--- src/rtl/prga.sv ---
// prga: RC4 pseudo-random generation stage; XORs CT with the keystream into PT.
// Optional keystream tap ports (ks_byte/ks_valid) enabled by PRGA_KS_TAP_EN.
module prga #(
   parameter int MSG_AW = 8
) (
   input  logic              clk,
   input  logic              rst_n,
   input  logic              en,
   output logic              rdy,
   output logic [7:0]        s_addr,
   input  logic [7:0]        s_rddata,
   output logic [7:0]        s_wrdata,
   output logic              s_wren,
   output logic [MSG_AW-1:0] ct_addr,
   input  logic [7:0]        ct_rddata,
   output logic [MSG_AW-1:0] pt_addr,
   output logic [7:0]        pt_wrdata,
   output logic              pt_wren
`ifdef PRGA_KS_TAP_EN
   ,
   output logic [7:0]        ks_byte,
   output logic              ks_valid
`endif
);

   typedef enum logic [3:0] {
      IDLE   = 4'd0,
      RD_LEN = 4'd1,
      LD_LEN = 4'd2,
      RD_I   = 4'd3,
      CALC   = 4'd4,
      RD_J   = 4'd5,
      WR_J   = 4'd6,
      WR_I   = 4'd7,
      RD_PAD = 4'd8,
      XOR    = 4'd9
   } state_t;

   state_t            state_q, state_d;
   logic [7:0]        i_q, i_d;
   logic [7:0]        j_q, j_d;
   logic [MSG_AW-1:0] k_q, k_d;
   logic [7:0]        len_q, len_d;
   logic [7:0]        si_q, si_d;
   logic [7:0]        sj_q, sj_d;

   always_comb begin
      state_d = state_q;
      i_d     = i_q;
      j_d     = j_q;
      k_d     = k_q;
      len_d   = len_q;
      si_d    = si_q;
      sj_d    = sj_q;
      case (state_q)
         IDLE: begin
            i_d = 8'd0;
            j_d = 8'd0;
            k_d = MSG_AW'(1);
            if (en) state_d = RD_LEN;
         end
         RD_LEN: state_d = LD_LEN;
         LD_LEN: begin
            len_d   = ct_rddata;
            state_d = (ct_rddata == 8'd0) ? IDLE : RD_I;
         end
         RD_I: begin
            i_d     = i_q + 8'd1;
            state_d = CALC;
         end
         CALC: begin
            si_d    = s_rddata;
            j_d     = j_q + s_rddata;
            state_d = RD_J;
         end
         RD_J: state_d = WR_J;
         WR_J: begin
            sj_d    = s_rddata;
            state_d = WR_I;
         end
         WR_I:   state_d = RD_PAD;
         RD_PAD: state_d = XOR;
         XOR: begin
            k_d     = k_q + MSG_AW'(1);
            // k stops at len, so an 8-bit len never overflows k
            state_d = (k_q == MSG_AW'(len_q)) ? IDLE : RD_I;
         end
         default: state_d = IDLE;
      endcase
   end

   always_comb begin
      rdy       = 1'b0;
      s_addr    = 8'd0;
      s_wrdata  = 8'd0;
      s_wren    = 1'b0;
      ct_addr   = '0;
      pt_addr   = '0;
      pt_wrdata = 8'd0;
      pt_wren   = 1'b0;
      case (state_q)
         IDLE: rdy = 1'b1;
         LD_LEN: begin
            pt_wrdata = ct_rddata;
            pt_wren   = 1'b1;
         end
         RD_I: s_addr = i_q + 8'd1;
         RD_J: s_addr = j_q;
         WR_J: begin
            s_addr   = j_q;
            s_wrdata = si_q;
            s_wren   = 1'b1;
         end
         WR_I: begin
            s_addr   = i_q;
            s_wrdata = sj_q;
            s_wren   = 1'b1;
         end
         RD_PAD: begin
            s_addr  = si_q + sj_q;
            ct_addr = k_q;
         end
         XOR: begin
            pt_addr   = k_q;
            pt_wrdata = s_rddata ^ ct_rddata;
            pt_wren   = 1'b1;
         end
         default: ;
      endcase
   end

`ifdef PRGA_KS_TAP_EN
   always_comb begin
      ks_valid = (state_q == XOR);
      ks_byte  = (state_q == XOR) ? s_rddata : 8'd0;
   end
`endif

   always_ff @(posedge clk or negedge rst_n) begin
      if (!rst_n) begin
         state_q <= IDLE;
         i_q     <= 8'd0;
         j_q     <= 8'd0;
         k_q     <= '0;
         len_q   <= 8'd0;
         si_q    <= 8'd0;
         sj_q    <= 8'd0;
      end else begin
         state_q <= state_d;
         i_q     <= i_d;
         j_q     <= j_d;
         k_q     <= k_d;
         len_q   <= len_d;
         si_q    <= si_d;
         sj_q    <= sj_d;
      end
   end

endmodule
--- config.mk ---
export PLATFORM = asap7
export DESIGN_NAME = prga
export DESIGN_NICKNAME = d
export VERILOG_FILES = /design/src/rtl/prga.sv
export SDC_FILE = /design/constraint.sdc
export NUM_CORES = 1
export LEC_CHECK = 0
export CORE_ASPECT_RATIO = 1.4
export CORE_MARGIN = 2.5
export CORE_UTILIZATION = 35
export CORNER = TC
export DETAILED_ROUTE_END_ITERATION = 10
export DONT_BUFFER_PORTS = 1
export SLEW_MARGIN = 0
export SYNTH_ARGS = -nofsm -noshare
export SYNTH_HDL_FRONTEND = slang
export SYNTH_SLANG_ARGS = --single-unit
--- constraint.sdc ---
# times in ps, capacitances in fF
create_clock -name clk -period 364 [get_ports clk]
set_clock_uncertainty 10 [all_clocks]
set_input_delay 72.8 -clock clk [delete_from_list [all_inputs] [get_ports clk]]
set_output_delay 72.8 -clock clk [all_outputs]
set_load 0.5 [all_outputs]
--- asap7_excerpts/config.mk ---
# Excerpt of asap7/config.mk
# A value set with ?= is a default, which the design's own settings replace.
export DONT_USE_CELLS          = *x1p*_ASAP7* *xp*_ASAP7*
export DONT_USE_CELLS          += SDF* ICG*
export MIN_ROUTING_LAYER       ?= M2
export MIN_CLK_ROUTING_LAYER   ?= M4
export MAX_ROUTING_LAYER       ?= M7
--- asap7_excerpts/tech.lef ---
# Excerpt of asap7/lef/asap7_tech_1x_201209.lef
LAYER M1
  TYPE ROUTING ;
  DIRECTION VERTICAL ;
  PITCH 0.036 ;
  WIDTH 0.018 ;
END M1
LAYER M2
  TYPE ROUTING ;
  DIRECTION HORIZONTAL ;
  WIDTH 0.018 ;
  PITCH 0.045 0.036 ;
END M2
LAYER M3
  TYPE ROUTING ;
  DIRECTION VERTICAL ;
  PITCH 0.036 ;
  WIDTH 0.018 ;
END M3
LAYER M4
  TYPE ROUTING ;
  DIRECTION HORIZONTAL ;
  PITCH 0.048 ;
  WIDTH 0.024 ;
END M4
LAYER M5
  TYPE ROUTING ;
  DIRECTION VERTICAL ;
  PITCH 0.048 ;
  WIDTH 0.024 ;
END M5
LAYER M6
  TYPE ROUTING ;
  DIRECTION HORIZONTAL ;
  PITCH 0.064 ;
  WIDTH 0.032 ;
END M6
LAYER M7
  TYPE ROUTING ;
  DIRECTION VERTICAL ;
  PITCH 0.064 ;
  WIDTH 0.032 ;
  TYPE ROUTING ;
  DIRECTION VERTICAL ;
END M7
# Excerpt of asap7/lef/asap7sc7p5t_28_R_1x_220121a.lef
SITE asap7sc7p5t
  CLASS CORE ;
  SIZE 0.054 BY 0.270 ;
END asap7sc7p5t
--- asap7_excerpts/setRC.tcl ---
# Excerpt of asap7/setRC.tcl
# Resistance in kohm and capacitance in fF, per um of wire. Final timing uses extracted values instead.
set_layer_rc -layer M2 -resistance 4.62311E-02 -capacitance 1.84542E-01
set_layer_rc -layer M3 -resistance 3.63251E-02 -capacitance 1.53955E-01
set_layer_rc -layer M4 -resistance 2.03083E-02 -capacitance 1.89434E-01
set_layer_rc -layer M5 -resistance 1.93005E-02 -capacitance 1.71593E-01
set_layer_rc -layer M6 -resistance 1.18619E-02 -capacitance 1.76146E-01
set_layer_rc -layer M7 -resistance 1.25311E-02 -capacitance 1.47030E-01
set_wire_rc -signal -resistance 3.23151E-02 -capacitance 1.73323E-01
set_wire_rc -clock -resistance 5.13971E-02 -capacitance 1.44549E-01
--- asap7_excerpts/cells.lib ---
/* Excerpt of the cell library that the flow read, with its values unchanged. It holds, for a
   selection of cell families, the type with the most total area after synthesis of the first run.
   It also covers part of the worst setup path after synthesis of the first run. Some of that path's
   arcs have their delay table, with only the index points near the path's slews and loads. Of an
   arc's conditions, only those that set its delay on the path are kept. The other tables are
   samples, cut to their first index points. Units and nominal conditions, the same in each file,
   are given once. Everything else is left out. */
/* asap7/lib/NLDM/asap7sc7p5t_AO_RVT_TT_nldm_211120.lib.gz */
library (asap7sc7p5t_AO_RVT_TT_nldm_211120) {
  delay_model : table_lookup;
  capacitive_load_unit (1,ff);
  leakage_power_unit : "1pW";
  time_unit : "1ps";
  voltage_unit : "1V";
  input_threshold_pct_fall : 50;
  input_threshold_pct_rise : 50;
  nom_temperature : 25;
  nom_voltage : 0.7;
  output_threshold_pct_fall : 50;
  output_threshold_pct_rise : 50;
  slew_lower_threshold_pct_fall : 10;
  slew_lower_threshold_pct_rise : 10;
  slew_upper_threshold_pct_fall : 90;
  slew_upper_threshold_pct_rise : 90;
  operating_conditions (PVT_0P7V_25C) {
    process : 1;
    temperature : 25;
    voltage : 0.7;
  }
  cell (AO21x1_ASAP7_75t_R) {
    area : 0.08748;
    leakage_power () {
      value : 121.333;
    }
    pin (Y) {
      direction : output;
      function : "(A1 * A2) + (B)";
    }
    pin (A1) {
      direction : input;
      capacitance : 0.556025;
    }
    pin (A2) {
      direction : input;
      capacitance : 0.57002;
    }
    pin (B) {
      direction : input;
      capacitance : 0.570737;
    }
  }
}
/* asap7/lib/NLDM/asap7sc7p5t_INVBUF_RVT_TT_nldm_220122.lib.gz */
library (asap7sc7p5t_INVBUF_RVT_TT_nldm_211120) {
  lu_table_template (delay_template_7x7_x1) {
    variable_1 : input_net_transition;
    variable_2 : total_output_net_capacitance;
  }
  cell (INVx1_ASAP7_75t_R) {
    area : 0.04374;
    pin (Y) {
      direction : output;
      function : "!A";
      timing () {
        related_pin : "A";
        timing_sense : negative_unate;
        timing_type : combinational;
        cell_rise (delay_template_7x7_x1) {
          index_1 ("10, 20, 40");
          index_2 ("1.44, 2.88");
          values ( \
            "11.6159, 17.3129", \
            "15.2686, 21.1646", \
            "20.6986, 28.2361" \
          );
        }
      }
    }
    pin (A) {
      direction : input;
      capacitance : 0.619928;
    }
  }
}
/* asap7/lib/NLDM/asap7sc7p5t_OA_RVT_TT_nldm_211120.lib.gz */
library (asap7sc7p5t_OA_RVT_TT_nldm_211120) {
  lu_table_template (delay_template_7x7_x1) {
    variable_1 : input_net_transition;
    variable_2 : total_output_net_capacitance;
  }
  cell (OAI21x1_ASAP7_75t_R) {
    area : 0.11664;
    pin (Y) {
      direction : output;
      function : "(!A1 * !A2) + (!B)";
      timing () {
        related_pin : "A2";
        timing_sense : negative_unate;
        timing_type : combinational;
        cell_rise (delay_template_7x7_x1) {
          index_1 ("5, 10, 20");
          index_2 ("0.72, 1.44, 2.88");
          values ( \
            "10.3322, 13.1683, 18.7966", \
            "11.6909, 14.5349, 20.1832", \
            "14.1583, 17.2087, 22.8561" \
          );
        }
      }
    }
    pin (A1) {
      direction : input;
      capacitance : 1.1124;
    }
    pin (A2) {
      direction : input;
      capacitance : 0.952497;
    }
    pin (B) {
      direction : input;
      capacitance : 1.25069;
    }
  }
}
/* asap7/lib/NLDM/asap7sc7p5t_SEQ_RVT_TT_nldm_220123.lib */
library (asap7sc7p5t_SEQ_RVT_TT_nldm_220123) {
  power_lut_template (passive_power_template_7x1) {
    variable_1 : input_transition_time;
  }
  cell (DFFASRHQNx1_ASAP7_75t_R) {
    area : 0.37908;
    leakage_power () {
      value : 288.555;
    }
    pin (QN) {
      direction : output;
      function : "IQN";
    }
    pin (CLK) {
      direction : input;
      capacitance : 0.462899;
      internal_power () {
        when : "(!D * !RESETN * !SETN * !QN)";
        rise_power (passive_power_template_7x1) {
          index_1 ("5, 10, 20");
          values ( \
            "0.267014, 0.264108, 0.259228" \
          );
        }
      }
    }
    pin (D) {
      direction : input;
      capacitance : 0.561679;
    }
    pin (RESETN) {
      direction : input;
      capacitance : 0.73979;
    }
    pin (SETN) {
      direction : input;
      capacitance : 1.07945;
    }
    ff (IQN,IQNN) {
      clear : "!SETN";
      clocked_on : "CLK";
      next_state : "!D";
      preset : "!RESETN";
    }
  }
}
/* asap7/lib/NLDM/asap7sc7p5t_SIMPLE_RVT_TT_nldm_211120.lib.gz */
library (asap7sc7p5t_SIMPLE_RVT_TT_nldm_211120) {
  lu_table_template (delay_template_7x7_x1) {
    variable_1 : input_net_transition;
    variable_2 : total_output_net_capacitance;
  }
  cell (NOR2x1_ASAP7_75t_R) {
    area : 0.08748;
    leakage_power () {
      value : 82.0628;
    }
    pin (Y) {
      direction : output;
      function : "(!A * !B)";
    }
    pin (A) {
      direction : input;
      capacitance : 1.00136;
    }
    pin (B) {
      direction : input;
      capacitance : 1.01718;
    }
  }
  cell (OR2x2_ASAP7_75t_R) {
    area : 0.08748;
    pin (Y) {
      direction : output;
      function : "(A) + (B)";
      timing () {
        related_pin : "A";
        timing_sense : positive_unate;
        timing_type : combinational;
        cell_fall (delay_template_7x7_x1) {
          index_1 ("40, 80");
          index_2 ("1.44, 2.88, 5.76");
          values ( \
            "31.9169, 35.3714, 41.1203", \
            "38.7276, 42.3863, 48.3044" \
          );
        }
      }
    }
    pin (A) {
      direction : input;
      capacitance : 0.506717;
    }
    pin (B) {
      direction : input;
      capacitance : 0.520764;
    }
  }
  cell (XNOR2x2_ASAP7_75t_R) {
    area : 0.16038;
    leakage_power () {
      value : 236.537;
    }
    pin (Y) {
      direction : output;
      function : "(A * B) + (!A * !B)";
      timing () {
        related_pin : "A";
        timing_sense : positive_unate;
        timing_type : combinational;
        when : "B";
        cell_fall (delay_template_7x7_x1) {
          index_1 ("10, 20");
          index_2 ("1.44, 2.88, 5.76");
          values ( \
            "28.2114, 31.8405, 37.7862", \
            "30.7335, 34.3961, 40.351" \
          );
        }
      }
    }
    pin (A) {
      direction : input;
      capacitance : 0.972655;
    }
    pin (B) {
      direction : input;
      capacitance : 0.940348;
    }
  }
}
# == The excerpt's cells in the synthesized netlist of the first run ==
# synth_cells_by_type
cell_type,count,total_area_um2
DFFASRHQNx1,52,19.712
AO21x1,58,5.074
NOR2x1,42,3.674
XNOR2x2,20,3.208
INVx1,53,2.318
OAI21x1,17,1.983
OR2x2,6,0.525
other types (33),226,23.736
all cells,474,60.230

# == Worst setup path after synthesis of the first run, arc by arc ==
# Ideal clock, no wire load.
# synth_path_start
kind,register -> output
launch_clock_arrival_ps,0.0
# synth_arcs
cell_type,arc,edges,input_transition_ps,fanout,load_cap_fF,arc_delay_ps
DFFASRHQNx1,CLK->QN,rise->fall,0.0,4,3.47,68.2
OR2x2,A->Y,fall->fall,41.9,2,1.58,32.6
INVx1,A->Y,fall->rise,12.4,1,1.49,12.7
FAx1,CI->CON,rise->fall,16.5,2,1.79,24.2
MAJx2,C->Y,fall->fall,37.3,1,0.96,34.9
MAJx2,C->Y,fall->fall,11.6,2,1.93,30.4
MAJx2,C->Y,fall->fall,14.0,1,0.96,28.7
MAJx2,C->Y,fall->fall,10.9,1,0.97,27.8
XNOR2x2,A->Y,fall->fall,11.6,1,0.95,27.4
OAI21x1,A2->Y,fall->rise,10.4,1,0.50,10.9
# synth_capture
arrival_time_ps,297.9
t_required_ps,281.2
setup_slack_ps,-16.7

==> impl_results.md, run 1 <==
* Antenna cells at 0
* Fin crit share at 1.152
* Sequential area share after synthesis at 0.3273
* Req. time, crit path at 281 ps
* Mean routed wirelength per cell at roughly 2.2 um
* CTS Buf Count at 5
* Starting DRT DRC Count at ~130
* Crit path DAT at 337 ps
* CTS Sinks at 52
* Dominant cell type by area after synthesis: DFFASRHQNx1
* Vias in the first global route at roughly 4,300
* Area Overhead vs Synth at 18.59%
* Max-cap violations at 0
* Share of layout cells above drive strength 1 at 0.3514
* CTS max path bufs at 2
* Initial core utilization at 0.3616
* Worst Setup SP: si_q[0]
* Peak supply drop at 6.594 mV
* Core area at about 170 um2
* Unique cell type count in the Yosys netlist at 40
* Status: finished with violations
* Syn Area/Cell at 0.1271 um2
* Buf+Inv Stages, Crit Path at 1
* FF-to-FF setup slack at around 32 ps
* Port Buffers at 0
* Total GRT Usage at 0.05332
* Worst Setup Start Kind: register
* Worst setup endpoint: s_addr[6]
* Setup TNS Final at -286.5 ps
* Worst Tran Pin Value at 236.4 ps
* Cell mode on critical path: MAJx2
* Final core occ at 0.4288
* # placed instances at 640
* Flops & latches, synth at 52
* Initial DRT Pass Iterations at 3
* Worst r2r src: j_q[0]
* Hold Crit Class: in -> reg
* Final WL at roughly 1500 um
* Clock H-tree levels at 2
* Pin count of the biggest net entering global routing at 53
* CP peak stage delay at 64 ps
* Dpl hpwl at around 1100 um
* Netlist Area Pre-Place at approximately 60 um2
* Crit-path leading delay family: adder cells
* Most common cell after layout, fill and taps aside: AO21x1
* Final-report hold violation count at 0
* ANT nets after route at 0
* Worst-skew pair later-pin latency at 60 ps
* Synth top area cells: DFFASRHQNx1, AO21x1, NOR2x1
* Mapped Cells at 474
* Global placement routability congestion at 0.5451
* Total grt overflow at 0
* FMAX at 2385 MHz
* CTS tree: built
* Root buf cell: BUFx4
* Violated checks: negative setup slack
* First-pass GRT wire length at 2304 um
* FF-to-FF End: j_q[6]
* Pwr dens at 17,090 nW/um2
* Path type of the worst setup path: reg -> out
* Die area at 330.1 um2
* CP max stage cell: DFFASRHQNx1
* Routed vias at 4,546
* Die Y at 20.52 um
* IO Count at 62
* Crit Path Max Fanout at 2
* Via density at 6.646
* Cells along the critical path: OR2x2 -> INVx2 -> FAx1 -> MAJx2 -> MAJx2 -> MAJx2 -> MAJx2 -> XNOR2x2 -> OAI21x1
* FF-to-FF path depth at 9
* Lkg Pwr at 55.90 nW
* Slew Viols, Final at 0
* CP Depth at 9
* Slew headroom at 0.2613
* # rows at 56
* Post-route insts no fill at 684
* Synth top area share at 0.3273
* NumNets Final at 592
* # DRC at 0
* Yosys warning count at 1
* Clk slew on worst S/H paths at between 30 and 40 ps
* DP Worst Slack at -3.616 ps
* CP Capture Type: primary output
* Post-route setup slack at -55.34 ps
* Unrepaired setup endpoints after global routing: true
* Setup violations, final at 19
* Die X at 16.09 um
* Min cycle time layout at approximately 420 ps
* Most frequent cells in the layout: AO21x1, DFFASRHQNx1, TIEHIx1, BUFx3, INVx1
[metrics by stage]
stage	total power [mW]	cell area [um2]	hold slack [ps]
after floorplan	0.9444	62.46	41.64
after global placement	1.056	66.34	45.98
after detailed placement	1.063	66.34	45.87
after CTS	1.215	70.09	0.3942
after global routing	1.272	71.43	0.2598
final	1.221	71.43	3.023
[how the worst min path moves through the flow]
stage                 start        to  depth (start not counted)
2_1_floorplan         rst_n    i_q[0]                          0
3_3_place_gp          rst_n  len_q[6]                          0
3_5_place_dp          rst_n  len_q[6]                          0
4_1_cts        ct_rddata[0]  len_q[0]                          1
5_1_grt         s_rddata[6]   si_q[6]                          1
6_report        s_rddata[4]   sj_q[4]                          1
[repair_timing]
item,4_1_cts,5_1_grt
setup buffers,21,4
hold buffers,1,10
gates resized for setup,29,10
gates cloned,2,0
pin swaps,32,5
endpoints found under the setup margin,36,22
hold endpoints to repair,52,11
[metal layers]
| layer | track usage | part of all wire | wire length (um) |
|---|---|---|---|
| M2 | 0.1018 | 0.34 | 519 |
| M3 | 0.1106 | 0.50 | 759 |
| M4 | 0.03251 | 0.13 | 195 |
| M5 | 0.01423 | 0.029 | 44 |
| M6 | 0 | 0 | 0 |
| M7 | 0 | 0 | 0 |
[flip-flops by register name (all words and copies together), names as in the netlist]
name	cells
i_q	8
si_q	8
state_q	4
j_q	8
len_q	8
sj_q	8
k_q	8
[synth_stat cells]
cell,n
OAI22x1,3
OA21x2,13
AOI21x1,5
XNOR2x1,2
DFFASRHQNx1,52
XOR2x2,9
XNOR2x2,20
AOI221x1,1
OR4x2,1
OA211x2,18
AOI211x1,1
AND3x1,26
AO22x1,5
AND4x1,5
OR4x1,10
AO221x1,4
INVx1,53
AND5x1,1
OAI21x1,17
AO21x1,58
AND2x2,15
NOR2x1,42
OA222x2,1
INVx2,1
OR3x1,16
NAND3x1,1
AO222x2,1
AO211x2,1
TIEHIx1,1
NAND2x1,26
BUFx2,30
MAJx2,11
AO21x2,1
OA22x2,6
OR5x1,2
BUFx4f,1
BUFx6f,2
OR2x2,6
FAx1,2
BUFx3,4
[logic make-up (layout without fill, tap and decap cells)]
group / count (synthesis) / in the layout / synth area share
AO/OA/AOI/OAI: 135 / 135 / 0.2438
XOR/XNOR: 31 / 31 / 0.08303
adder cells (fa/ha/maj): 13 / 13 / 0.03074
buffers and inverters: 91 / 138 / 0.08836
flip-flops: 52 / 52 / 0.3273
other: 1 / 52 / 0.0007262
AND/OR/NAND/NOR: 151 / 151 / 0.2261
[layout make-up]
type / count / area, um2
tap: 112 / 3.266
sequential: 52 / 19.71
tie: 52 / 2.274
clock inverter: 2 / 0.1604
timing repair buffer: 76 / 7.334
clock buffer: 6 / 0.7144
fill: 859 / 95.13
multi-input combinational: 330 / 35.46
inverter: 54 / 2.508
[worst reg2reg max path: stages (launching register included)]
cell	delay (ps)
DFFASRHQNx1	70
INVx1	21
AND2x2	27
FAx1	29
INVx1	17
MAJx2	32
AO221x1	36
AND3x1	24
OA211x2	32
AO221x1	31
[power by group]
part           total, mW  leakage, nW  internal (mW)  switching (mW)
clock             0.0957         1.08         0.0391          0.0566
sequential         0.298         8.33          0.234          0.0641
combinational      0.827         46.5          0.439           0.387
total               1.22         55.9          0.713           0.508
(Power assumes the default switching activity.)
==> inputs of run 2 (changes only) <==
CTS_BUF_LIST = BUFx8_ASAP7_75t_R   (was default)
clock period = 440 ps   (was 364 ps; I/O delays follow)
==> impl_results.md, run 2 (synthesis gave the netlist of run 1 again) <==
* Final WL at 1450 um
* CTS tree: built
* Die area at 330.1 um2
* Post-route insts no fill at 635
* Most common cell after layout, fill and taps aside: AO21x1
* Pin count of the biggest net entering global routing at 53
* Pwr dens at 14,290 nW/um2
* Sequential cell area at 19.71 um2
* Port Buffers at 0
* CP max stage cell: DFFASRHQNx1
* Initial DRT Pass Iterations at 4
* CTS max path bufs at 2
* Top layer in use: M5
* Routed length on M3 at 724 um
* # DRC at 0
* Unrepaired setup endpoints after global routing: true
* Share of layout cells above drive strength 1 at 0.2677
* Clk slew on worst S/H paths at 20 ps
* Total grt overflow at 0
* Worst Setup Start Kind: register
* Mean routed wirelength per cell at around 2.3 um
* NumNets Final at around 540
* Root buf cell: BUFx8
* Slew headroom at 0.5546
* Fill count at 861
* Worst Tran Pin Value at about 140 ps
* Routed vias at 4,390
* Initial core utilization at 0.3616
* Req. time, crit path at 342 ps
* Area Overhead vs Synth at 10.17%
* Core area at 166.6 um2
* WL M4 at ~180 um
* Max-cap violations at 0
* Multi-input logic area at 35.15 um2
* Min cycle time layout at roughly 430 ps
* Most frequent cells in the layout: AO21x1, INVx1, DFFASRHQNx1, TIEHIx1, NOR2x1
* Worst-skew pair later-pin latency at 50 ps
* Slew Viols, Final at 0
* Die Y at 20.52 um
* IO Count at 62
* CP Capture Type: primary output
* DP Area at 64.18 um2
* Lkg Pwr at 46.62 nW
* Clock H-tree levels at 2
* # rows at 56
* ANT nets after route at 0
* Cells along the critical path: OR2x2 -> INVx2 -> FAx1 -> MAJx2 -> MAJx2 -> MAJx2 -> MAJx2 -> XNOR2x2 -> OAI21x1
* Die X at 16.09 um
* Antenna cells at 0
* CP peak stage delay at around 62 ps
* M2 Wirelength at just under 500 um
* Setup violations, final at 0
* Hold Crit Class: in -> async
* Peak supply drop at slightly above 6 mV
* FMAX at ~2300 MHz
* Dpl hpwl at approximately 1100 um
* Path type of the worst setup path: reg -> out
* Vias in the first global route at a little over 4,000
* # placed instances at between 600 and 700
* Fin crit share at 0.9825
* Total GRT Usage at 0.05097
* First-pass GRT wire length at 2175 um
* Crit Path Max Fanout at 2
* Final Cell Area at 66.35 um2
* Cell mode on critical path: MAJx2
* Starting DRT DRC Count at 105
* CTS Sinks at 52
* CTS Buf Count at 5
* Via density at 6.913
* Crit path DAT at ~330 ps
* Status: complete, no violations
* Global placement routability congestion at between 0.5 and 0.6
* Final-report hold violation count at 0
* FF-to-FF path depth at 7
-- run 2: cell types whose count changed in the layout (fill, tap and decap cells not counted), moves of 2 or more --
cell    delta
AND4x2     -2
INVx2      -5
BUFx4      -5
INVx1      +6
OR3x2      -3
BUFx3     -27
BUFx2     -10
BUFx6f    -10
AND2x2     +3
AND4x1     +2
BUFx8      +5
OR3x1      +3
AND2x4     -3
-- run 2: area by class of cell --
cell class              count  area share
tie cells                  52     0.03428
clock buffers               5     0.01318
multi-input cells         330      0.5298
clock inverters             3    0.004175
inverters                  54     0.03604
flip-flops and latches     52      0.2971
well taps                 112     0.04922
repair buffers             27     0.03626
-- run 2: what timing repair did --
item,4_1_cts,5_1_grt
endpoints found under the hold margin,0,1
gates resized for setup,1,0
setup endpoints to repair,6,1
pin swaps,4,4
setup buffers,9,1
hold buffers,0,1
-- run 2: worst paths after layout --
| path | start | end | slack (ps) |
|---|---|---|---|
| worst max-delay path | si_q[0] | s_addr[6] | 8 |
| max in group asynchronous | rst_n | len_q[4] | 384 |
| min in group clk | ct_rddata[6] | len_q[6] | 30 |
| worst max register to register | state_q[2] | k_q[7] | 98 |
| worst min-delay path | rst_n | len_q[5] | 4 |
| worst min register to register | j_q[1] | j_q[1] | 57 |
-- run 2: critical path: cells and delay by family, from the launching register on --
| family | cells | cell delay, ps |
|---|---|---|
| adders and majority gates | 5 | 143 |
| DFF | 1 | 62 |
| and+or+nand+nor | 1 | 30 |
| xor gates and xnor gates | 1 | 27 |
| AOI/OAI and AO/OA | 1 | 13 |
| buffers and inverters | 1 | 9 |
-- run 2: stage by stage --
step	worst slack, ps	util	total power, mW	hold WS, ps	setup TNS, ps
2_1_floorplan	44.15	-	0.7813	50.49	0
3_3_place_gp	53.92	0.3853	0.8338	56.42	0
3_5_place_dp	46.80	0.3853	0.8388	57.00	0
4_1_cts	0.2891	0.3974	0.9506	1.550	0
5_1_grt	-3.258	0.3984	0.9871	2.777	-3.258
6_report	7.693	0.3984	0.9480	3.955	0
-- run 2: routing by layer --
layer | GRT usage | vias up
M4 | 0.02923 | 29
M3 | 0.1048 | 252
M6 | 0 | 0
M1 | - | 1645
M5 | 0.01411 | 0
M2 | 0.09970 | 2464
M7 | 0 | -
-- run 2: report_power, final --
part / internal (mW) / switching (mW)
sequential: 0.194 / 0.0741
clock: 0.0427 / 0.0513
combinational: 0.307 / 0.279
==> inputs of run 3 (changes only) <==
clock period = 420 ps   (was 440 ps; I/O delays follow)
==> impl_results.md, run 3 (synthesis gave the netlist of run 1 again) <==
* Worst Tran Pin Value at 142.7 ps
* FF-to-FF path depth at 9
* Initial core utilization at 0.3616
* Most common cell after layout, fill and taps aside: AO21x1
* First-pass GRT wire length at about 2200 um
* Via density at 6.894
* Die Y at ~20 um
* Crit-path leading delay family: adder cells
* Port Buffers at 0
* # DRC at 0
* Buf+Inv Stages, Crit Path at 1
* Initial DRT Pass Iterations at 4
* Fin crit share at 1.021
* # placed instances at 623
* Die area at between 300 and 400 um2
* Req. time, crit path at 326 ps
* WL M4 at 193 um
* Setup TNS Final at -10.07 ps
* CP Depth at 9
* Clock H-tree levels at 2
* Min cycle time layout at between 400 and 500 ps
* Dpl hpwl at 1140 um
* Pin count of the biggest net entering global routing at 29
* Post-route insts no fill at 644
* Total grt overflow at 0
* Share of layout cells above drive strength 1 at 0.2914
* Max-cap violations at 0
* Final Cell Area at 67.16 um2
* Cell mode on critical path: MAJx2
* Total GRT Usage at 0.05231
* Peak supply drop at 6.321 mV
* Post-route setup slack at -8.694 ps
* CP peak stage delay at between 60 and 70 ps
* M2 Wirelength at 498 um
* Vias in the first global route at 4,131
* Unrepaired setup endpoints after global routing: true
* Pwr Total at 1.013 mW
* Most frequent cells in the layout: AO21x1, DFFASRHQNx1, TIEHIx1, INVx1, NOR2x1
* Path type of the worst setup path: reg -> out
* Die X at 16.09 um
* Final-report hold violation count at 0
* Hold Crit Class: in -> reg
* Core area at about 170 um2
* FF-to-FF setup slack at about 84 ps
* Pwr dens at approximately 15,000 nW/um2
* CTS Buf Count at 5
* Final WL at 1491 um
* CTS tree: built
* CTS max path bufs at 2
* Worst setup endpoint: s_addr[6]
* Lkg Pwr at 47.92 nW
* DP Area at roughly 65 um2
* Slew Viols, Final at 0
* ANT nets after route at 0
* Mean routed wirelength per cell at ~2.3 um
* Routed vias at 4,440
* FMAX at about 2300 MHz
* Worst Setup SP: si_q[0]
* Crit path DAT at around 330 ps
* Slew headroom at 0.5539
* IO Count at slightly above 60
* Worst-skew pair later-pin latency at 51 ps
* FF-to-FF End: j_q[6]
* # rows at 56
* Area Overhead vs Synth at 11.50%
* Status: finished with violations
* CP Capture Type: primary output
* Clk slew on worst S/H paths at about 20 ps
* Worst Setup Start Kind: register
* Routed length on M3 at 751 um
* Starting DRT DRC Count at 142
* Worst r2r src: j_q[0]
* CP max stage cell: DFFASRHQNx1
* Violated checks: negative setup slack
* NumNets Final at approximately 550
* Crit Path Max Fanout at 2
* CTS Sinks at 52
* Cells along the critical path: OR2x2 -> INVx2 -> FAx1 -> MAJx2 -> MAJx2 -> MAJx2 -> MAJx2 -> XNOR2x2 -> OAI21x1
* Setup violations, final at 2
* Antenna cells at 0
* Global placement routability congestion at 0.5808
* Root buf cell: BUFx8
* Hold Slack at roughly 25 ps
[run 3: cell types whose count changed in the layout (fill, tap and decap cells not counted), moves of 2 or more]
cell | before | now
BUFx3 | 25 | 33
INVx1 | 52 | 50
INVx2 | 2 | 5
OR3x1 | 16 | 14
OR3x2 | 0 | 2
[run 3: area by class of cell]
type                            instances  area [um2]
Multi-Input combinational cell        330       35.21
Tie cell                               52       2.274
Inverter                               54       2.420
Clock inverter                          3      0.2187
Tap cell                              112       3.266
Fill cell                             859       99.41
Clock buffer                            5      0.8748
Sequential cell                        52       19.71
Timing Repair Buffer                   36       3.178
[run 3: worst min path at each step]
stage                             from        to  slack, ps  cells after the start
after global routing      ct_rddata[7]  len_q[7]         24                      1
final                     ct_rddata[1]  len_q[1]         25                      1
after detailed placement         rst_n    j_q[3]         56                      0
after global placement          i_q[6]    i_q[6]         56                      1
after floorplan                 j_q[1]    j_q[1]         50                      1
after CTS                 ct_rddata[1]  len_q[1]         25                      1
[run 3: metal layers]
metal	up-vias	track usage	share of wire
M1	1663	-	-
M2	2469	0.1028	0.33
M3	270	0.1063	0.50
M4	36	0.03075	0.13
M5	2	0.01482	0.032
M6	0	0	0
M7	-	0	0
[run 3: through the flow]
step,worst slack (ps),utilization
2_1_floorplan,28.15,-
3_3_place_gp,38.46,0.3890
3_5_place_dp,36.63,0.3890
4_1_cts,-11.83,0.3996
5_1_grt,-20.05,0.4032
6_report,-8.694,0.4032
[run 3: repair_timing]
action	in CTS	in global routing
hold endpoints to repair	28	0
pin swaps	6	5
resized for setup	2	5
setup buffers	5	7
hold buffers	2	0
endpoints found under the setup margin	7	11
[run 3: report_power, final]
group / switching [mW] / total, mW / internal (mW)
clock network: 0.0514 / 0.0950 / 0.0436
logic: 0.313 / 0.647 / 0.334
registers: 0.0671 / 0.271 / 0.204
